===== src/rtl/mem_access_ctrl.sv =====
// Memory access sequencer: drives MAR/MDR load enables and the memory req/ack handshake.
// Optional MEM_TIMEOUT_EN aborts RD/WR after TIMEOUT_CYCLES without an accepted ack.
module mem_access_ctrl #(
    parameter int unsigned MIN_WAIT       = 0,
    parameter int unsigned TIMEOUT_CYCLES = 16
) (
    input  logic clock,
    input  logic clear,
    input  logic req_rd,
    input  logic req_wr,
    input  logic mem_ack,
    output logic MARin,
    output logic MDRin,
    output logic read,
    output logic mem_rd,
    output logic mem_wr,
    output logic busy,
    output logic done,
    output logic err
);

    typedef enum logic [2:0] {StIdle, StMar, StWdata, StRd, StWr, StDone} state_e;

    localparam logic [3:0] MinWait = 4'(MIN_WAIT);

    if (MIN_WAIT > 15 || TIMEOUT_CYCLES <= MIN_WAIT) begin : g_bad_cfg
        $error("mem_access_ctrl: MIN_WAIT must be <= 15 and < TIMEOUT_CYCLES");
    end

    state_e     state_q, state_d;
    logic       op_rd_q, op_rd_d;
    logic [3:0] wait_q, wait_d;
    logic       in_access;
    logic       ack_ok;
    logic       tmo_hit;
    logic       aborted;

    assign in_access = (state_q == StRd) || (state_q == StWr);
    assign ack_ok    = in_access && mem_ack && (wait_q >= MinWait);

`ifdef MEM_TIMEOUT_EN
    localparam int unsigned      TmoW    = $clog2(TIMEOUT_CYCLES + 1);
    localparam logic [TmoW-1:0] TmoLast = TmoW'(TIMEOUT_CYCLES - 1);

    logic [TmoW-1:0] tmo_q, tmo_d;
    logic            abort_q;

    // An ack in the final counted cycle still completes normally.
    assign tmo_hit = in_access && !ack_ok && (tmo_q == TmoLast);
    assign tmo_d   = in_access ? tmo_q + TmoW'(1) : '0;
    assign aborted = abort_q;

    always_ff @(posedge clock or negedge clear) begin
        if (!clear) begin
            tmo_q   <= '0;
            abort_q <= 1'b0;
        end else begin
            tmo_q   <= tmo_d;
            abort_q <= tmo_hit;
        end
    end
`else
    assign tmo_hit = 1'b0;
    assign aborted = 1'b0;
`endif

    always_ff @(posedge clock or negedge clear) begin
        if (!clear) begin
            state_q <= StIdle;
            op_rd_q <= 1'b0;
            wait_q  <= '0;
        end else begin
            state_q <= state_d;
            op_rd_q <= op_rd_d;
            wait_q  <= wait_d;
        end
    end

    always_comb begin
        state_d = state_q;
        op_rd_d = op_rd_q;
        // Zero outside RD/WR, so it is already clear on entry; saturates at 15.
        wait_d  = '0;
        if (in_access) begin
            wait_d = (wait_q == 4'd15) ? wait_q : wait_q + 4'd1;
        end
        MARin  = 1'b0;
        MDRin  = 1'b0;
        read   = 1'b0;
        mem_rd = 1'b0;
        mem_wr = 1'b0;
        busy   = 1'b0;
        done   = 1'b0;
        err    = 1'b0;

        unique case (state_q)
            StIdle: begin
                // Read has priority; a simultaneous write is dropped.
                if (req_rd) begin
                    op_rd_d = 1'b1;
                    state_d = StMar;
                end else if (req_wr) begin
                    op_rd_d = 1'b0;
                    state_d = StMar;
                end
            end
            StMar: begin
                MARin   = 1'b1;
                busy    = 1'b1;
                state_d = op_rd_q ? StRd : StWdata;
            end
            StWdata: begin
                MDRin   = 1'b1;
                busy    = 1'b1;
                state_d = StWr;
            end
            StRd: begin
                mem_rd = 1'b1;
                read   = 1'b1;
                busy   = 1'b1;
                MDRin  = ack_ok;
                if (ack_ok || tmo_hit) begin
                    state_d = StDone;
                end
            end
            StWr: begin
                mem_wr = 1'b1;
                busy   = 1'b1;
                if (ack_ok || tmo_hit) begin
                    state_d = StDone;
                end
            end
            StDone: begin
                done    = 1'b1;
                busy    = 1'b1;
                err     = aborted;
                state_d = StIdle;
            end
            default: state_d = StIdle;
        endcase
    end

endmodule


===== config.mk =====
export PLATFORM = ihp-sg13g2
export DESIGN_NAME = mem_access_ctrl
export DESIGN_NICKNAME = d
export VERILOG_FILES = /design/src/rtl/mem_access_ctrl.sv
export SDC_FILE = /design/constraint.sdc
export NUM_CORES = 1
export LEC_CHECK = 0
export BUFFER_PORTS_ARGS = -buffer_cell sg13g2_buf_4
export CORE_AREA = 18 18 81 84
export DETAILED_ROUTE_END_ITERATION = 8
export DIE_AREA = 0 0 99 102
export PLACE_DENSITY = 0.34
export SYNTH_ARGS = -nofsm -noshare
export SYNTH_HDL_FRONTEND = slang
export SYNTH_SLANG_ARGS = --single-unit

===== constraint.sdc =====
create_clock -name clock -period 1.6 [get_ports clock]
set_input_delay 0.16 -clock clock [delete_from_list [all_inputs] [get_ports clock]]
set_output_delay 0.16 -clock clock [all_outputs]
set_load 0.005 [all_outputs]

## After elaboration in Yosys (flattened, before gate mapping)

Cells that the tools add are included.

| operators by class | value |
|---|---|
| reduce and logical (&&, ||, !) cells | 8 |
| equal/unequal tests | 7 |
| mux-type cells | 13 |

Operators by type and width:

| kind | count |
|---|---|
| $pmux W3 S4 | 1 |
| $mux W3 | 3 |
| $mux W1 | 8 |
| $eq A3 B2 Y1 const B | 2 |
| $eq A3 B3 Y1 const B | 2 |
| $reduce_or A5 Y1 | 1 |
| $reduce_and A2 Y1 | 2 |
| $eq A3 B1 Y1 const B | 1 |
| $logic_not A3 Y1 | 1 |
| $ne A3 B3 Y1 const B | 1 |
| $ne A2 B1 Y1 const B | 1 |
| $pmux W1 S2 | 1 |
| $reduce_bool A2 Y1 | 1 |
| $reduce_or A2 Y1 | 1 |
| $logic_and A1 B1 Y1 | 1 |
| $logic_or A1 B1 Y1 | 1 |

| word-level totals | value |
|---|---|
| logic and storage cells | 30 |
| flip-flop bits (word level) | 4 |

## Logic depth before layout (Yosys ltp)

Gate-level depths: netlist (run 1).

| depth | value |
|---|---|
| depth in word-level cells | 5 |
| depth in mapped cells | 4 |
| depth with buffers taken out | 3 |

## Worst setup path before layout (run 1)

No wires, ideal clock.

| path | value |
|---|---|
| path type | register to output |
| from | register state_q[0] |
| to | output port read |
| stages on the path, launching flop included | 4 |
| data arrival time | 0.533 ns |
| path buffers | 1 |
| setup slack | 0.907 ns |
| data required time | 1.440 ns |
| cells stage by stage | dfrbpq_1 -> nor2b_1 -> and2_1 -> buf_1 |

| on the way | value |
|---|---|
| word-level cells in the longest chain between the ends | 2 |

RTL lines:

| what | RTL line | text |
|---|---|---|
| start: declaration | 30 | `state_e state_q, state_d;` |
| start signal: assignment | 69 | `state_q <= StIdle;` |
| start signal: assignment | 73 | `state_q <= state_d;` |
| $eq A3 B2 Y1 | -- |  |
| $mux W1 | -- |  |
| end: declaration | 14 | `output logic read,` |

Every way passes these cells.

## Worst setup path after layout (run 1)

| path | value |
|---|---|
| from | register state_q[1] |
| to | output port MDRin |

| on the way | value |
|---|---|
| word-level cells in the longest chain between the ends | 4 |

RTL lines:

| what | RTL line | text |
|---|---|---|
| $eq A3 B2 Y1 / $eq A3 B3 Y1 (equally long branches) | 38, 96 |  |
| $logic_or A1 B1 Y1 | 38 | `assign in_access = (state_q == StRd) \|\| (state_q == StWr);` |
| $logic_and A1 B1 Y1 | 39 | `assign ack_ok = in_access && mem_ack && (wait_q >= MinWait);` |
| $pmux W1 S2 (*) | 96 | `unique case (state_q)` |
| end: declaration | 13 | `output logic MDRin,` |

Mark *: on every way between the ends. The rest lies on a longest branch, timed or not.

==> results.cfg, run 1 <==
[outcome]
outcome = complete, no violations

[detailed_routing]
wl_microns = 997
vias_per_cell = 4.93
vias = 217
dr.pass1.iters = 2
route.metal3.wl_microns = 394
drt_iter0_markers = 18
drt-metal2-wl_microns = 600
drtAntennaViolNets = 0
routedWlPerCell_microns = 22.7
drc_errors = 0
wl_metal4_microns = 2

[worst_setup_path]
arrival_ns = 0.78
crit_type = register to output pin
start_kind = register
cp-end-kind = output pin
critPathMaxFanout = 8
crit_required_ns = 1.44

[synthesis]
syn-num-nets = 37
synth_cells = 32
synth_seq_area_share_pct = 42.7
ys_warn_count = 1
netlist_area_sq_um = 459
postSynthAreaPerCell_sq_um = 14.3
synthDistinctLibCells = 15
synth-seq-cells = 4

[grt]
grt_pass1_wl_microns = 1660
grt_pass1_vias = 269
overflow = 0
grt_max_degree = 9
antenna_found_initial = 0
grt.total_usage_pct = 1.69

[timing]
finalHoldViolations = 0
slew_headroom_pct = 93.9
skew_ns = 0.00246
max_freq_mhz = 1060
drv_fanout = 0
fin_hold_ws_ns = 0.188
finalSetupTns_ns = 0
period_needed_ns = 0.944
setup_viol = 0
period_share_pct = 59.0
rsz0062_at_grt = no
drv_slew = 0
worstMarginPinSlew_ns = 0.152

[clock_network]
cts_setup_buffers = 0
clkLatencyLatePin_ns = 0.14
ctsHoldBuffers = 0
htree_levels = 1
cts.sinks = 4
cts_resized = 0
numCtsBuffers = 3
cts_buffer_depth = 2
clockRootBuffer = buf_2
cts_tree = done
path_clk_slew_ns = 0.03

[die]
initial_core_util_pct = 11.4
dieArea_sq_um = 10100
pin_count = 13
fp.coreArea_sq_um = 4010
fp.dieH_microns = 102
die_w_microns = 99
std_cell_rows = 17
n_tap_cell = 0

[final_layout]
layout_commonest_cell = buf_4
n_antenna_cell = 0
layout-drive-gt1-share_pct = 34.1
fin_nets = 51
design_area_sq_um = 615
syn_to_final_growth_pct = 34.0
final_cell_mix = buf_4, a21oi_1, dfrbpq_1

[power_and_ir_drop]
leakagePower_uw = 0.215
powerDensity_nw_per_um2 = 835
ir_drop_v = 0.00337
total_power_uw = 514

[place]
port_buffers = 11
gp_congestion = 0.472
dpl-instance-area_sq_um = 588

[job]
maxCapViolCount = 0

[hold_path]
hp-class = input port to register
==> Yosys cell counts <==
| master | n | area, sq um |
|---|---|---|
| buf_8 | 1 | 23.6 |
| nand2b_1 | 2 | 18.1 |
| nor2b_1 | 3 | 27.2 |
| tielo | 1 | 7.26 |
| inv_1 | 2 | 10.9 |
| a21oi_1 | 4 | 36.3 |
| a21o_1 | 1 | 12.7 |
| buf_1 | 2 | 14.5 |
| or2_1 | 1 | 9.07 |
| dfrbpq_1 | 4 | 196 |
| nor2_1 | 2 | 14.5 |
| nand3_1 | 2 | 18.1 |
| nor3_2 | 1 | 16.3 |
| and2_1 | 3 | 27.2 |
| o21ai_1 | 3 | 27.2 |
==> registers in the layout (all words and copies together), names as in the netlist <==
name     cells
op_rd_q      1
state_q      3
==> layout make-up <==
class,count,area (sq um)
fill,297,3390
multi-input combinational,22,207
sequential,4,196
timing repair buffer,12,167
clock buffer,3,27.2
inverter,2,10.9
tie,1,7.26
==> kinds of logic after synthesis <==
group | count (synthesis) | synth area share (%)
buffers and inverters | 5 | 10.7
and+or+nand+nor | 14 | 28.5
AOI/OAI and AO/OA | 8 | 16.6
other | 1 | 1.58
DFF | 4 | 42.7
==> power by group <==
| part | switching, uW | internal [uW] |
|---|---|---|
| Sequential | 35.0 | 201 |
| Clock | 24.9 | 36.5 |
| Combinational | 86.7 | 129 |
| Total | 147 | 367 |
==> path summary, 6_finish.rpt <==
path	startpoint	end	slack (ns)	cells after the start
worst max-delay path	state_q[1]$_DFFE_PN0P_	MDRin	0.66	4
worst min-delay path	mem_ack	state_q[1]$_DFFE_PN0P_	0.19	2
worst max register to register	state_q[1]$_DFFE_PN0P_	op_rd_q$_DFFE_PN0P_	0.81	4
worst min register to register	op_rd_q$_DFFE_PN0P_	op_rd_q$_DFFE_PN0P_	0.35	3
max in group asynchronous	clear	state_q[1]$_DFFE_PN0P_	1.37	1
min in group asynchronous	clear	op_rd_q$_DFFE_PN0P_	0.21	1
==> critical path, stage by stage, from the launching register on <==
cell      delay [ns]
dfrbpq_1        0.18
buf_1           0.16
nand2b_1        0.11
a21oi_1         0.09
buf_4           0.11
==> metrics by stage <==
step | cells | util (%) | worst slack (ns)
2_1_floorplan | 32 | - | 0.907
3_3_place_gp | 41 | 14.7 | 0.777
3_5_place_dp | 41 | 14.7 | 0.793
4_1_cts | 44 | 15.3 | 0.639
5_1_grt | 44 | 15.3 | 0.580
6_report | 44 | 15.3 | 0.656
==> layer usage <==
| metal | vias up | part of all wire, % | GRT usage (%) |
|---|---|---|---|
| Metal1 | 128 | - | - |
| Metal2 | 87 | 60 | 4.42 |
| Metal3 | 2 | 40 | 2.53 |
| Metal4 | 0 | 0.20 | 0 |
| Metal5 | - | 0 | 0 |
Note: power is estimated with default switching activity, not from simulation.
==> run 2, diff against run 1 <==
--- a/config.mk
+++ b/config.mk
@@ -9,7 +9,7 @@
 export CORE_AREA = 18 18 81 84
 export DETAILED_ROUTE_END_ITERATION = 8
 export DIE_AREA = 0 0 99 102
-export PLACE_DENSITY = 0.34
+export PLACE_DENSITY = 0.35
 export SYNTH_ARGS = -nofsm -noshare
 export SYNTH_HDL_FRONTEND = slang
 export SYNTH_SLANG_ARGS = --single-unit
==> constraint.sdc (replaced) <==
create_clock -name clock -period 0.8 [get_ports clock]
set_input_delay 0.08 -clock clock [delete_from_list [all_inputs] [get_ports clock]]
set_output_delay 0.08 -clock clock [all_outputs]
set_load 0.005 [all_outputs]
==> results.cfg, run 2 (synthesis results as in run 1) <==
[place]
port_buffers = 11
gp_congestion = 0.493
hpwl_microns = 848
dpl-instance-area_sq_um = 595
post-place-cells = 42

[worst_setup_path]
r2r_setup_slack_ns = 0.11
critPathMaxFanout = 8
endpoint = MDRin
r2r_end = state_q[1]$_DFFE_PN0P_
crit_type = register to output pin
critPathLaunch = state_q[2]$_DFFE_PN0P_
start_kind = register
cp-end-kind = output pin
timing.rr.start = state_q[0]$_DFFE_PN0P_
r2r_cells = 5
arrival_ns = 0.69
crit_required_ns = 0.72

[clock_network]
ctsHoldBuffers = 0
clkLatencyLatePin_ns = 0.14
cts_tree = done
cts.sinks = 4
htree_levels = 1
cts_buffer_depth = 2
numCtsBuffers = 3
path_clk_slew_ns = 0.03
clockRootBuffer = buf_2

[final_layout]
layout-drive-gt1-share_pct = 50.0
n_antenna_cell = 0
final_cell_mix = buf_4, buf_1
layout_commonest_cell = buf_4
largest_reg_flops = 3
registers.top_by_ff_count = state_q
top_regs = state_q: 3 flops, op_rd_q: 1 flops
design_area_sq_um = 737
syn_to_final_growth_pct = 60.5
fin_nets = 59
fin_cells = 52

[die]
pin_count = 13
fp.coreArea_sq_um = 4010
initial_core_util_pct = 11.4
die_w_microns = 99
dieArea_sq_um = 10100
n_tap_cell = 0
std_cell_rows = 17
fp.dieH_microns = 102

[grt]
grt_pass1_vias = 290
grt_max_degree = 9
antenna_found_initial = 0
grt_pass1_wl_microns = 1640
grt.total_usage_pct = 1.69
overflow = 0

[timing]
finalSetupTns_ns = 0
period_share_pct = 96.3
setup_viol = 0
max_freq_mhz = 1300
worstMarginPinSlew_ns = 0.133
finalHoldViolations = 0
skew_ns = 0.00518
slew_headroom_pct = 94.7
rsz0062_at_grt = yes
period_needed_ns = 0.770
fin_hold_ws_ns = 0.107
drv_fanout = 0
drv_slew = 0

[power_and_ir_drop]
ir_drop_v = 0.00662
powerDensity_nw_per_um2 = 1720
leakagePower_uw = 0.206

[detailed_routing]
wl_metal4_microns = 0
drt-metal2-wl_microns = 632
drtAntennaViolNets = 0
drc_errors = 0
dr.pass1.iters = 2
vias = 274
wl_microns = 1180
drt_iter0_markers = 17
vias_per_cell = 5.27
routedWlPerCell_microns = 22.6
route.metal3.wl_microns = 545

[outcome]
outcome = complete, no violations

[hold_path]
hp-class = input port to register

[job]
maxCapViolCount = 0
## run 2: metal layers
layer	GRT usage, %	share of wire [%]
Metal2	3.90	54
Metal4	0	0
Metal3	2.94	46
Metal5	0	0
## run 2: worst min-delay path by stage
stage,start,endpoint,slack (ns),depth (start not counted)
after floorplan,mem_ack,state_q[1]$_DFFE_PN0P_,0.16,1
after global placement,mem_ack,state_q[1]$_DFFE_PN0P_,0.26,2
after detailed placement,mem_ack,state_q[1]$_DFFE_PN0P_,0.26,2
after CTS,mem_ack,state_q[1]$_DFFE_PN0P_,0.11,2
after global routing,mem_ack,state_q[1]$_DFFE_PN0P_,0.10,2
final,mem_ack,state_q[1]$_DFFE_PN0P_,0.11,2
## run 2: power breakdown
| part | switching [uW] | internal (uW) |
|---|---|---|
| Sequential | 87.9 | 416 |
| Clock | 54.3 | 73.2 |
| Combinational | 223 | 410 |
| Total | 365 | 899 |
## run 2: cell type report
type	instances	area, sq um
clock buffers	3	27.2
flip-flops and latches	4	201
repair buffers	20	258
tie cells	1	7.26
multi-input cells	22	232
inverters	2	10.9
fillers	308	3270
## run 2: stage by stage
| stage | power (uW) | setup WS [ns] | utilization, % |
|---|---|---|---|
| 2_1_floorplan | 728 | 0.130 | - |
| 3_3_place_gp | 941 | 0.0966 | 14.8 |
| 3_5_place_dp | 926 | 0.109 | 14.8 |
| 4_1_cts | 1090 | 0.0109 | 15.8 |
| 5_1_grt | 1360 | -0.0277 | 18.4 |
| 6_report | 1260 | 0.0297 | 18.4 |
## run 2: timing repair
action	CTS	global route
pin swaps	0	3
resized for setup	5	8
setup endpoints to repair	6	6
setup buffers	0	7
## run 2: worst max-delay path: stages (launching register included)
cell      delay (ns)
dfrbpq_2        0.22
nand2b_1        0.15
a21oi_2         0.08
buf_4           0.10
==> run 3, diff against run 2 <==
==> constraint.sdc (replaced) <==
create_clock -name clock -period 0.8 [get_ports clock]
set_input_delay 0.08 -clock clock [delete_from_list [all_inputs] [get_ports clock]]
set_output_delay 0.08 -clock clock [all_outputs]
set_load 0.01 [all_outputs]
==> results.cfg, run 3 (synthesis results as in run 1) <==
[grt]
antenna_found_initial = 0
grt_pass1_vias = 285
overflow = 0
grt.total_usage_pct = 1.73
grt_pass1_wl_microns = 1690
grt_max_degree = 9

[clock_network]
numCtsBuffers = 3
cts_tree = done
clockRootBuffer = buf_2
path_clk_slew_ns = 0.03
cts.sinks = 4
cts_buffer_depth = 2
clkLatencyLatePin_ns = 0.14
htree_levels = 1

[place]
gp_congestion = 0.493
hpwl_microns = 869
port_buffers = 11
post-place-cells = 42

[die]
pin_count = 13
dieArea_sq_um = 10100
fp.dieH_microns = 102
std_cell_rows = 17
n_tap_cell = 0
fp.coreArea_sq_um = 4010
initial_core_util_pct = 11.4
die_w_microns = 99

[detailed_routing]
drtAntennaViolNets = 0
dr.pass1.iters = 3
wl_microns = 1110
drc_errors = 0
routedWlPerCell_microns = 22.7
vias = 248
vias_per_cell = 5.06
drt_iter0_markers = 7

[timing]
period_needed_ns = 0.797
drv_slew = 0
drv_fanout = 0
worstMarginPinSlew_ns = 0.153
rsz0062_at_grt = yes
finalSetupTns_ns = 0
slew_headroom_pct = 93.9
max_freq_mhz = 1260
skew_ns = 0.00329
period_share_pct = 99.6
finalHoldViolations = 0
setup_viol = 0

[power_and_ir_drop]
powerDensity_nw_per_um2 = 1750
leakagePower_uw = 0.208
ir_drop_v = 0.00812
total_power_uw = 1240

[final_layout]
n_antenna_cell = 0
fin_nets = 56
fin_cells = 49
layout-drive-gt1-share_pct = 51.0
top_regs = state_q: 3 flops, op_rd_q: 1 flops
layout_commonest_cell = buf_4
final_cell_mix = buf_4, buf_1
syn_to_final_growth_pct = 54.9
registers.top_by_ff_count = state_q
largest_reg_flops = 3

[worst_setup_path]
arrival_ns = 0.72
crit_type = register to output pin
crit_required_ns = 0.72
start_kind = register
cp-end-kind = output pin
critPathMaxFanout = 4

[outcome]
outcome = complete, no violations

[job]
maxCapViolCount = 0

[hold_path]
hp-class = input port to register
[run 3: layer usage]
layer	vias up	GRT usage (%)	wire length [microns]
Metal5	-	0	0
Metal2	109	3.67	569
Metal4	0	0	0
Metal1	139	-	-
Metal3	0	3.27	543
[run 3: final cells by class]
cell class                 count  area [sq um]
inverter                       2          10.9
multi-input combinational     22           229
timing repair buffer          17           236
fill                         307          3300
clock buffer                   3          27.2
sequential                     4           201
tie                            1          7.26
[run 3: critical path, cell delays in order, from the launching register on]
cell      delay (ns)
dfrbpq_2        0.20
buf_8           0.08
nor3_2          0.15
a21oi_2         0.06
buf_4           0.09
[run 3: what timing repair did]
item,in CTS,in global routing
pin swaps,0,2
hold buffers,0,0
gates cloned,0,0
setup endpoints to repair,6,7
gates resized for setup,5,5
setup buffers,1,3
[run 3: power breakdown]
group          internal, uW  switching [uW]
clock                  73.2            54.8
combinational           378             246
sequential              416            75.4
[run 3: final timing paths]
check	from	end	slack [ns]	depth (start not counted)
setup / recovery	state_q[1]$_DFFE_PN0P_	busy	0.003	4
hold / removal	mem_ack	state_q[1]$_DFFE_PN0P_	0.11	2
setup reg to reg	state_q[1]$_DFFE_PN0P_	op_rd_q$_DFFE_PN0P_	0.05	4
hold reg to reg	op_rd_q$_DFFE_PN0P_	op_rd_q$_DFFE_PN0P_	0.34	3
max in group asynchronous	clear	state_q[0]$_DFFE_PN0P_	0.65	1
min in group asynchronous	clear	state_q[1]$_DFFE_PN0P_	0.13	1
[run 3: through the flow]
step | util [%] | area, sq um | hold slack [ns] | worst slack [ns]
global route | 17.7 | 711 | 0.106 | -0.0535
CTS | 16.4 | 657 | 0.103 | 0.00665
global placement | 14.8 | 595 | 0.262 | 0.0953
floorplan | - | 459 | 0.156 | 0.130
detailed placement | 14.8 | 595 | 0.254 | 0.0979
finish | 17.7 | 711 | 0.106 | 0.00331
